File: src/rtl/scan_pkg.sv
// Shared types and sizes for the scan index sequencer.
package scan_pkg;

   localparam int IDX_WIDTH = 3;
   localparam int NUM_POS   = 8;

   typedef enum logic [1:0] {
      IDLE = 2'd0,
      RUN  = 2'd1,
      STEP = 2'd2
   } scan_state_t;

endpackage

File: src/rtl/next_pos_finder.sv
// Rotating-priority search: first set mask bit after cur, wrapping, ending at cur itself.
module next_pos_finder
   import scan_pkg::*;
(
   input  logic [IDX_WIDTH-1:0] cur,
   input  logic [NUM_POS-1:0]   mask,
   input  logic                 dir,
   output logic [IDX_WIDTH-1:0] next_idx,
   output logic                 found
);

   logic [IDX_WIDTH-1:0] cand;

   // Walk from the farthest offset down so the nearest hit is the one left standing;
   // offset NUM_POS truncates to cur itself, giving the end-at-self case.
   always_comb begin
      next_idx = cur;
      found    = 1'b0;
      cand     = cur;
      for (int i = NUM_POS; i >= 1; i--) begin
         cand = dir ? (cur - IDX_WIDTH'(i)) : (cur + IDX_WIDTH'(i));
         if (mask[cand]) begin
            next_idx = cand;
            found    = 1'b1;
         end
      end
   end

endmodule

File: src/rtl/scan_index_sequencer.sv
// Scan index sequencer: steps a 3-bit index through enabled mask positions, prescaled or single-step.
// Build option SCAN_REVERSE_EN adds a dir input selecting downward search.
module scan_index_sequencer
   import scan_pkg::*;
#(
   parameter int DIV_WIDTH = 16
)
(
   input  logic                 clk,
   input  logic                 rst,
   input  logic                 enable,
   input  logic                 mode,
   input  logic                 step,
   input  logic [NUM_POS-1:0]   mask,
   input  logic [DIV_WIDTH-1:0] div_value,
`ifdef SCAN_REVERSE_EN
   input  logic                 dir,
`endif
   output logic [IDX_WIDTH-1:0] data_out,
   output logic                 tick,
   output logic                 active
);

   scan_state_t          state;
   scan_state_t          next_state;
   logic [DIV_WIDTH-1:0] presc;
   logic [DIV_WIDTH-1:0] presc_nxt;
   logic                 adv;
   logic                 search_dir;
   logic [IDX_WIDTH-1:0] nxt_idx;
   logic                 found;

`ifdef SCAN_REVERSE_EN
   assign search_dir = dir;
`else
   assign search_dir = 1'b0;
`endif

   next_pos_finder u_finder (
      .cur      (data_out),
      .mask     (mask),
      .dir      (search_dir),
      .next_idx (nxt_idx),
      .found    (found)
   );

   always_ff @(posedge clk) begin
      if (rst) state <= IDLE;
      else     state <= next_state;
   end

   always_comb begin
      next_state = state;
      case (state)
         IDLE: if (enable) next_state = mode ? STEP : RUN;
         RUN: begin
            if (!enable)   next_state = IDLE;
            else if (mode) next_state = STEP;
         end
         STEP: begin
            if (!enable)    next_state = IDLE;
            else if (!mode) next_state = RUN;
         end
         default: next_state = IDLE;
      endcase
   end

   // Advances happen only while staying in RUN or STEP; any transition cycle clears the prescaler.
   always_comb begin
      presc_nxt = '0;
      adv       = 1'b0;
      if (state == RUN && next_state == RUN) begin
         if (presc >= div_value) adv = 1'b1;
         else                    presc_nxt = presc + DIV_WIDTH'(1);
      end
      if (state == STEP && next_state == STEP && step) adv = 1'b1;
   end

   // Output stage: data_out and tick update together one cycle after the advance condition.
   always_ff @(posedge clk) begin
      if (rst) begin
         presc    <= '0;
         data_out <= '0;
         tick     <= 1'b0;
      end else begin
         presc <= presc_nxt;
         tick  <= adv && found;
         if (adv && found) data_out <= nxt_idx;
      end
   end

   assign active = ((state == RUN) || (state == STEP)) && (|mask);

endmodule

File: config.mk
export PLATFORM = asap7
export DESIGN_NAME = scan_index_sequencer
export DESIGN_NICKNAME = d
export VERILOG_FILES = /design/src/rtl/scan_pkg.sv /design/src/rtl/next_pos_finder.sv /design/src/rtl/scan_index_sequencer.sv
export SDC_FILE = /design/constraint.sdc
export NUM_CORES = 1
export LEC_CHECK = 0
export BUFFER_PORTS_ARGS = -buffer_cell BUFx4_ASAP7_75t_R
export CORE_ASPECT_RATIO = 2
export CORE_MARGIN = 2.5
export CORE_UTILIZATION = 58
export CORNER = TC
export CTS_CLUSTER_SIZE = 14
export DETAILED_ROUTE_END_ITERATION = 8
export HOLD_SLACK_MARGIN = 5.0
export PLACE_DENSITY = 0.86
export SLEW_MARGIN = 5
export SYNTH_ARGS = -nofsm -noshare
export SYNTH_HDL_FRONTEND = slang
export SYNTH_SLANG_ARGS = --single-unit
File: constraint.sdc
# times in ps, capacitances in fF
create_clock -name clk -period 485 [get_ports clk]
set_input_delay 24.25 -clock clk [delete_from_list [all_inputs] [get_ports clk]]
set_output_delay 24.25 -clock clk [all_outputs]
set_load 2 [all_outputs]
File: asap7_excerpts/config.mk
# Some lines of asap7/config.mk
# A value set with ?= is a default, which the design's own settings replace.
export DONT_USE_CELLS          = *x1p*_ASAP7* *xp*_ASAP7*
export DONT_USE_CELLS          += SDF* ICG*
export IO_PLACER_H             ?= M4
export IO_PLACER_V             ?= M5
export PLACE_DENSITY ?= 0.60
export MIN_ROUTING_LAYER       ?= M2
export MIN_CLK_ROUTING_LAYER   ?= M4
export MAX_ROUTING_LAYER       ?= M7
File: asap7_excerpts/tech.lef
# Some lines of asap7/lef/asap7_tech_1x_201209.lef
LAYER M1
  TYPE ROUTING ;
  DIRECTION VERTICAL ;
  PITCH 0.036 ;
  WIDTH 0.018 ;
END M1
LAYER M2
  TYPE ROUTING ;
  DIRECTION HORIZONTAL ;
  WIDTH 0.018 ;
  PITCH 0.045 0.036 ;
END M2
LAYER M3
  TYPE ROUTING ;
  DIRECTION VERTICAL ;
  PITCH 0.036 ;
  WIDTH 0.018 ;
END M3
LAYER M4
  TYPE ROUTING ;
  DIRECTION HORIZONTAL ;
  PITCH 0.048 ;
  WIDTH 0.024 ;
END M4
LAYER M5
  TYPE ROUTING ;
  DIRECTION VERTICAL ;
  PITCH 0.048 ;
  WIDTH 0.024 ;
END M5
LAYER M6
  TYPE ROUTING ;
  DIRECTION HORIZONTAL ;
  PITCH 0.064 ;
  WIDTH 0.032 ;
END M6
LAYER M7
  TYPE ROUTING ;
  DIRECTION VERTICAL ;
  PITCH 0.064 ;
  WIDTH 0.032 ;
  TYPE ROUTING ;
  DIRECTION VERTICAL ;
END M7
# Some lines of asap7/lef/asap7sc7p5t_28_R_1x_220121a.lef
SITE asap7sc7p5t
  CLASS CORE ;
  SIZE 0.054 BY 0.270 ;
END asap7sc7p5t
File: asap7_excerpts/setRC.tcl
# Some lines of asap7/setRC.tcl
# kohm/um and fF/um, for estimates until the routed wires are extracted.
set_layer_rc -layer M2 -resistance 4.62311E-02 -capacitance 1.84542E-01
set_layer_rc -layer M3 -resistance 3.63251E-02 -capacitance 1.53955E-01
set_layer_rc -layer M4 -resistance 2.03083E-02 -capacitance 1.89434E-01
set_layer_rc -layer M5 -resistance 1.93005E-02 -capacitance 1.71593E-01
set_layer_rc -layer M6 -resistance 1.18619E-02 -capacitance 1.76146E-01
set_layer_rc -layer M7 -resistance 1.25311E-02 -capacitance 1.47030E-01
set_wire_rc -signal -resistance 3.23151E-02 -capacitance 1.73323E-01
set_wire_rc -clock -resistance 5.13971E-02 -capacitance 1.44549E-01
File: asap7_excerpts/cells.lib
/* An excerpt, not the whole library; the values are those that the flow read. Cells: for some kinds
   of gate, the type with the most total area after synthesis. Some cells of the worst setup path
   after synthesis are included. Some of that path's arcs have their delay table, in full. Where
   several tables fit an arc's edges, the slowest sets its delay; tables that set no delay on this
   path are left out. The other tables are samples, cut to their first index points. All files have
   the units and conditions of the first. Everything else is left out. */
/* asap7/lib/NLDM/asap7sc7p5t_OA_RVT_TT_nldm_211120.lib.gz */
library (asap7sc7p5t_OA_RVT_TT_nldm_211120) {
  delay_model : table_lookup;
  capacitive_load_unit (1,ff);
  leakage_power_unit : "1pW";
  time_unit : "1ps";
  voltage_unit : "1V";
  nom_temperature : 25;
  nom_voltage : 0.7;
  operating_conditions (PVT_0P7V_25C) {
    process : 1;
    temperature : 25;
    voltage : 0.7;
  }
  power_lut_template (power_template_7x7_x1) {
    variable_1 : input_transition_time;
    variable_2 : total_output_net_capacitance;
  }
  cell (OA211x2_ASAP7_75t_R) {
    area : 0.11664;
    leakage_power () {
      value : 158.446;
    }
    pin (Y) {
      direction : output;
      function : "(A1 * B * C) + (A2 * B * C)";
      internal_power () {
        related_pin : "C";
        when : "(!A1 * A2 * B)";
        rise_power (power_template_7x7_x1) {
          index_1 ("5, 10");
          index_2 ("1.44, 2.88, 5.76");
          values ( \
            "0.182451, 0.188444, 0.196101", \
            "0.18054, 0.186668, 0.194851" \
          );
        }
      }
    }
    pin (A1) {
      direction : input;
      capacitance : 0.488092;
    }
    pin (A2) {
      direction : input;
      capacitance : 0.516908;
    }
    pin (B) {
      direction : input;
      capacitance : 0.393812;
    }
    pin (C) {
      direction : input;
      capacitance : 0.404454;
    }
  }
}
/* asap7/lib/NLDM/asap7sc7p5t_SEQ_RVT_TT_nldm_220123.lib */
library (asap7sc7p5t_SEQ_RVT_TT_nldm_220123) {
  power_lut_template (passive_power_template_7x1) {
    variable_1 : input_transition_time;
  }
  cell (DFFHQNx1_ASAP7_75t_R) {
    area : 0.2916;
    leakage_power () {
      value : 229.737;
    }
    pin (QN) {
      direction : output;
      function : "IQN";
    }
    pin (CLK) {
      direction : input;
      capacitance : 0.474736;
      internal_power () {
        when : "(!D * !QN)";
        fall_power (passive_power_template_7x1) {
          index_1 ("5, 10");
          values ( \
            "0.573837, 0.570405" \
          );
        }
      }
    }
    pin (D) {
      direction : input;
      capacitance : 0.558822;
    }
    ff (IQN,IQNN) {
      clocked_on : "CLK";
      next_state : "!D";
    }
  }
}
/* asap7/lib/NLDM/asap7sc7p5t_SIMPLE_RVT_TT_nldm_211120.lib.gz */
library (asap7sc7p5t_SIMPLE_RVT_TT_nldm_211120) {
  lu_table_template (delay_template_7x7_x1) {
    variable_1 : input_net_transition;
    variable_2 : total_output_net_capacitance;
  }
  cell (NAND2x1_ASAP7_75t_R) {
    area : 0.08748;
    leakage_power () {
      value : 91.2355;
    }
    pin (Y) {
      direction : output;
      function : "(!A) + (!B)";
    }
    pin (A) {
      direction : input;
      capacitance : 0.990183;
    }
    pin (B) {
      direction : input;
      capacitance : 0.990331;
    }
  }
  cell (OR3x1_ASAP7_75t_R) {
    area : 0.08748;
    pin (Y) {
      direction : output;
      function : "(A) + (B) + (C)";
      timing () {
        related_pin : "C";
        timing_sense : positive_unate;
        timing_type : combinational;
        cell_fall (delay_template_7x7_x1) {
          index_1 ("5, 10, 20, 40, 80, 160, 320");
          index_2 ("0.72, 1.44, 2.88, 5.76, 11.52, 23.04, 46.08");
          values ( \
            "27.9606, 31.5357, 37.4773, 47.77, 66.8839, 104.335, 178.991", \
            "29.074, 32.6708, 38.621, 48.8835, 68.0187, 105.477, 180.134", \
            "31.1625, 34.7543, 40.6799, 50.9759, 70.111, 107.56, 182.219", \
            "34.8504, 38.4776, 44.4442, 54.7112, 73.8859, 111.315, 185.969", \
            "40.131, 43.9123, 50.0861, 60.5315, 79.814, 117.305, 191.944", \
            "47.9471, 51.9898, 58.5046, 69.3361, 88.8213, 126.511, 201.259", \
            "60.1479, 64.6324, 71.6151, 82.9485, 102.859, 140.383, 215.225" \
          );
        }
      }
    }
    pin (A) {
      direction : input;
      capacitance : 0.591509;
    }
    pin (B) {
      direction : input;
      capacitance : 0.553062;
    }
    pin (C) {
      direction : input;
      capacitance : 0.553348;
    }
  }
  cell (XOR2x2_ASAP7_75t_R) {
    area : 0.16038;
    pin (Y) {
      direction : output;
      function : "(A * !B) + (!A * B)";
      timing () {
        related_pin : "B";
        timing_sense : negative_unate;
        timing_type : combinational;
        when : "A";
        cell_rise (delay_template_7x7_x1) {
          index_1 ("5, 10, 20, 40, 80, 160, 320");
          index_2 ("1.44, 2.88, 5.76, 11.52, 23.04, 46.08, 92.16");
          values ( \
            "32.5345, 36.3248, 42.84, 54.7157, 77.7193, 123.356, 214.509", \
            "34.2749, 38.0655, 44.5554, 56.4433, 79.4343, 125.095, 216.234", \
            "37.7394, 41.5295, 48.0387, 59.902, 82.9035, 128.555, 219.702", \
            "43.6157, 47.4716, 53.9766, 65.8144, 88.7999, 134.452, 225.6", \
            "52.0016, 55.7896, 62.2897, 74.1808, 97.1982, 142.854, 233.986", \
            "63.9462, 67.7605, 74.2719, 86.1931, 109.219, 154.952, 246.014", \
            "81.2097, 85.0174, 91.5746, 103.507, 126.559, 172.199, 263.328" \
          );
        }
      }
    }
    pin (A) {
      direction : input;
      capacitance : 0.920837;
    }
    pin (B) {
      direction : input;
      capacitance : 0.972031;
    }
  }
}
### Cells and area after synthesis, for the excerpt's cell types

Cells by type
* DFFHQNx1: count 22, area of all instances 6.415 µm²
* OA211x2: count 21, area of all instances 2.449 µm²
* NAND2x1: count 27, area of all instances 2.362 µm²
* XOR2x2: count 11, area of all instances 1.764 µm²
* OR3x1: count 19, area of all instances 1.662 µm²
* other types (28): count 137, area of all instances 14.041 µm²
* total: count 237, area of all instances 28.693 µm²

### Cell delays on the worst setup path before layout

OpenSTA, ideal clock, no wires.

* path kind: register -> register
* clock arrival at the launching flip-flop: 0.0 ps

Arc by arc
* DFFHQNx1: pins CLK to QN, edges rise to fall, input slew 0.0 ps, fanout 6, load capacitance 3.79 fF, cell delay 61.1 ps, arrival at the output 61.1 ps
* OR5x1: pins C to Y, edges fall to fall, input slew 40.7 ps, fanout 4, load capacitance 2.60 fF, cell delay 60.6 ps, arrival at the output 121.7 ps
* OR3x1: pins C to Y, edges fall to fall, input slew 29.8 ps, fanout 4, load capacitance 3.01 fF, cell delay 43.0 ps, arrival at the output 164.7 ps
* OR3x1: pins C to Y, edges fall to fall, input slew 27.4 ps, fanout 4, load capacitance 2.60 fF, cell delay 40.9 ps, arrival at the output 205.6 ps
* OR3x1: pins C to Y, edges fall to fall, input slew 24.8 ps, fanout 4, load capacitance 2.60 fF, cell delay 40.4 ps, arrival at the output 246.1 ps
* OR3x1: pins C to Y, edges fall to fall, input slew 24.8 ps, fanout 3, load capacitance 2.05 fF, cell delay 38.2 ps, arrival at the output 284.2 ps
* OR2x2: pins B to Y, edges fall to fall, input slew 21.3 ps, fanout 3, load capacitance 2.52 fF, cell delay 30.3 ps, arrival at the output 314.5 ps
* XOR2x2: pins B to Y, edges fall to rise, input slew 15.5 ps, fanout 1, load capacitance 0.99 fF, cell delay 35.0 ps, arrival at the output 349.5 ps
* AND2x4: pins B to Y, edges rise to rise, input slew 11.3 ps, fanout 1, load capacitance 0.56 fF, cell delay 17.7 ps, arrival at the output 367.2 ps

* arrival time: 367.2 ps
* required time: 470.0 ps
* path slack: 102.9 ps

==> flow_metrics.env <==
export IMPL_yosys_area_top_type="DFFHQNx1"
export IMPL_hp_class="in2reg"
export IMPL_cts_clk_slew_worst_paths_ps=38
export IMPL_cp_slowest_stage_delay_ps=103
export IMPL_grtUsageTotal_pct=5.07
export IMPL_m2Wirelength_um=165
export IMPL_cts_resized=0
export IMPL_ir_drop_mv=1.62
export IMPL_wl_per_cell_um=1.78
export IMPL_syn_area_sq_um=28.7
export IMPL_clockBufferDepth=2
export IMPL_yosysWarnings=1
export IMPL_highest_layer="M5"
export IMPL_critPathTopFamily="simple AND/OR/NAND/NOR gates"
export IMPL_status="finished clean"
export IMPL_die_h_um=14.9
export IMPL_syn_nets=266
export IMPL_endpoint_kind="output pin"
export IMPL_drt_iter0_drc=54
export IMPL_path_cells="BUFx6f -> NAND2x1 -> OA211x2 -> OR3x1 -> AND4x1 -> AND4x1 -> NOR2x1 -> BUFx4"
export IMPL_critPathKind="reg2out"
export IMPL_finalSetupViolations=0
export IMPL_io_pins=34
export IMPL_slew_limit_headroom_pct=62.3
export IMPL_max_freq_mhz=2250
export IMPL_synth_area_per_cell_sq_um=0.121
export IMPL_dr_total_vias=2243
export IMPL_core_area_sq_um=47.8
export IMPL_route_detailed_drc=0
export IMPL_yosysSeqAreaShare_pct=22.4
export IMPL_hold_violations=0
export IMPL_mostFrequentLayoutCell="BUFx4"
export IMPL_power_mw=0.104
export IMPL_synth_cell_type_count=33
export IMPL_insertion_delay_ps=50
export IMPL_grt_overflow_total=0
export IMPL_cp_max_fo=17
export IMPL_rsz0062_at_grt="false"
export IMPL_cts_made_buffers=3
export IMPL_critical_path_required_ps=461
export IMPL_numPortBuffers=33
export IMPL_crit_slowest_cell="DFFHQNx1"
export IMPL_setup_tns_ps=0
export IMPL_leakage_nw=31.1
export IMPL_areaGrowthSynthToFinish_pct=20.2
export IMPL_worst_setup_path_start_kind="register"
export IMPL_async_flop_share_pct=0
export IMPL_initial_core_util_pct=60.1
export IMPL_crit_top_cell="AND4x1"
export IMPL_cts_sinks=22
export IMPL_ant_nets=0
export IMPL_firstDrtPassIters=3
export IMPL_grt_pass1_vias=2233
export IMPL_slew_viol_final=0
export IMPL_wl_m3_um=357
export IMPL_antennaDiodeCount=0
export IMPL_ys_seq_elements=22
export IMPL_finalCritPeriodShare_pct=91.7
export IMPL_nets=303
export IMPL_hpwl_um=530
export IMPL_path_buf_inv=2
export IMPL_fin_hold_ws_ps=15.5
export IMPL_worstMarginPinSlew_ps=121
export IMPL_htree_num_levels=1
export IMPL_dieArea_sq_um=149
export IMPL_final_cell_mix="33 x BUFx4, 27 x NAND2x1, 22 x DFFHQNx1, 21 x OA211x2, 19 x OR3x1"
export IMPL_grt_max_degree=18
export IMPL_root_buffer="BUFx2"
export IMPL_cts_tree="built"
export IMPL_layout_min_cycle_time_ps=445
export IMPL_finClkSkew_ps=5.27
export IMPL_die_w_um=9.97
export IMPL_cp_arrival_ps=421
export IMPL_ys_flop_type="DFFHQNx1"
export IMPL_cap_viol_max_count=0
export IMPL_synthTopCellsByArea="DFFHQNx1 22%, OA211x2 8.5%, NAND2x1 8.2%"
export IMPL_rows=36
export IMPL_power_density_nw_per_um2=3020
export IMPL_netlist_area_leader_share_pct=22.4
export IMPL_grt_pass1_wl_um=995
export IMPL_synth_cells=237
export IMPL_dr_wl_m4_um=48
export IMPL_drive_gt1_share_pct=45.1
export IMPL_vias_per_cell=6.50
export IMPL_routed_wl_um=614
export IMPL_gp_congestion=0.535
## sequential cells by signal (all words and copies together) (netlist names)
name and cells:
data_out 3, presc 16, state 2, tick 1
## layout make-up
cell class	count	area, sq um
inverters	20	0.904
repair buffers	38	3.82
flip-flops and latches	22	6.42
multi-input cells	189	20.9
clock buffers	4	0.335
well taps	72	2.10
fillers	272	13.3
## worst paths after layout
path	start	to	slack, ps	cells past startpoint
worst max register to register	data_out[1]	data_out[0]	70	9
worst max-delay path	data_out[1]	active	40	8
worst min-delay path	mode	state[1]	16	3
worst min register to register	presc[6]	presc[6]	71	2
## cells in the mapped netlist (3+ instances only)
cell type / n
AND2x2: 12
AND3x1: 14
AND4x1: 6
AND5x1: 4
AO211x2: 3
AO21x1: 5
AO221x1: 4
AOI21x1: 4
BUFx2: 4
DFFHQNx1: 22
INVx1: 18
MAJx2: 3
NAND2x1: 27
NOR2x1: 3
NOR3x1: 5
OA211x2: 21
OA21x2: 7
OAI21x1: 9
OR2x2: 12
OR3x1: 19
OR4x1: 3
XNOR2x2: 6
XOR2x2: 11
## report_power, final
group	internal (mW)	leakage, nW	switching (mW)	total [mW]
clock	0.0102	0.341	0.0165	0.0267
combinational	0.0137	25.9	0.0101	0.0238
sequential	0.0534	4.82	0.000312	0.0537
## metal layers
| metal | up-vias | GRT usage [%] |
|---|---|---|
| M1 | 935 | - |
| M2 | 1188 | 7.47 |
| M3 | 95 | 12.2 |
| M4 | 25 | 1.90 |
| M5 | 0 | 2.67 |
| M6 | 0 | 0 |
| M7 | - | 0 |
## cell families (layout without fill, tap and decap cells)
group	after synthesis	after routing	synth area share (%)
and+or+nand+nor	109	109	36.0
adders and majority gates	3	3	1.37
xor gates and xnor gates	17	17	9.50
buffers and inverters	26	62	4.78
AOI/OAI and AO/OA	60	60	26.0
DFF	22	22	22.4
## timing repair
item / 4_1_cts / 5_1_grt
setup buffers: 0 / 0
hold buffers: 3 / 0
hold endpoints to repair: 4 / 0
## through the flow
| stage | std cells | instance area, sq um | util, % | setup slack, ps |
|---|---|---|---|---|
| after floorplan | 237 | 28.7 | - | 103 |
| after global placement | 338 | 33.9 | 71.0 | 81.6 |
| after detailed placement | 338 | 33.9 | 71.0 | 76.4 |
| after CTS | 345 | 34.5 | 72.2 | 43.5 |
| after global routing | 345 | 34.5 | 72.2 | 23.2 |
| final | 345 | 34.5 | 72.2 | 40.2 |
## worst register-to-register path: stages (launching register included)
cell      delay (ps)
DFFHQNx1         103
BUFx6f            46
NAND2x1           20
OA211x2           34
OR3x1             32
AND4x1            44
AND4x1            47
AO211x2           37
OR3x1             19
AND3x1            24
Note: power is estimated with default switching activity, not from simulation.
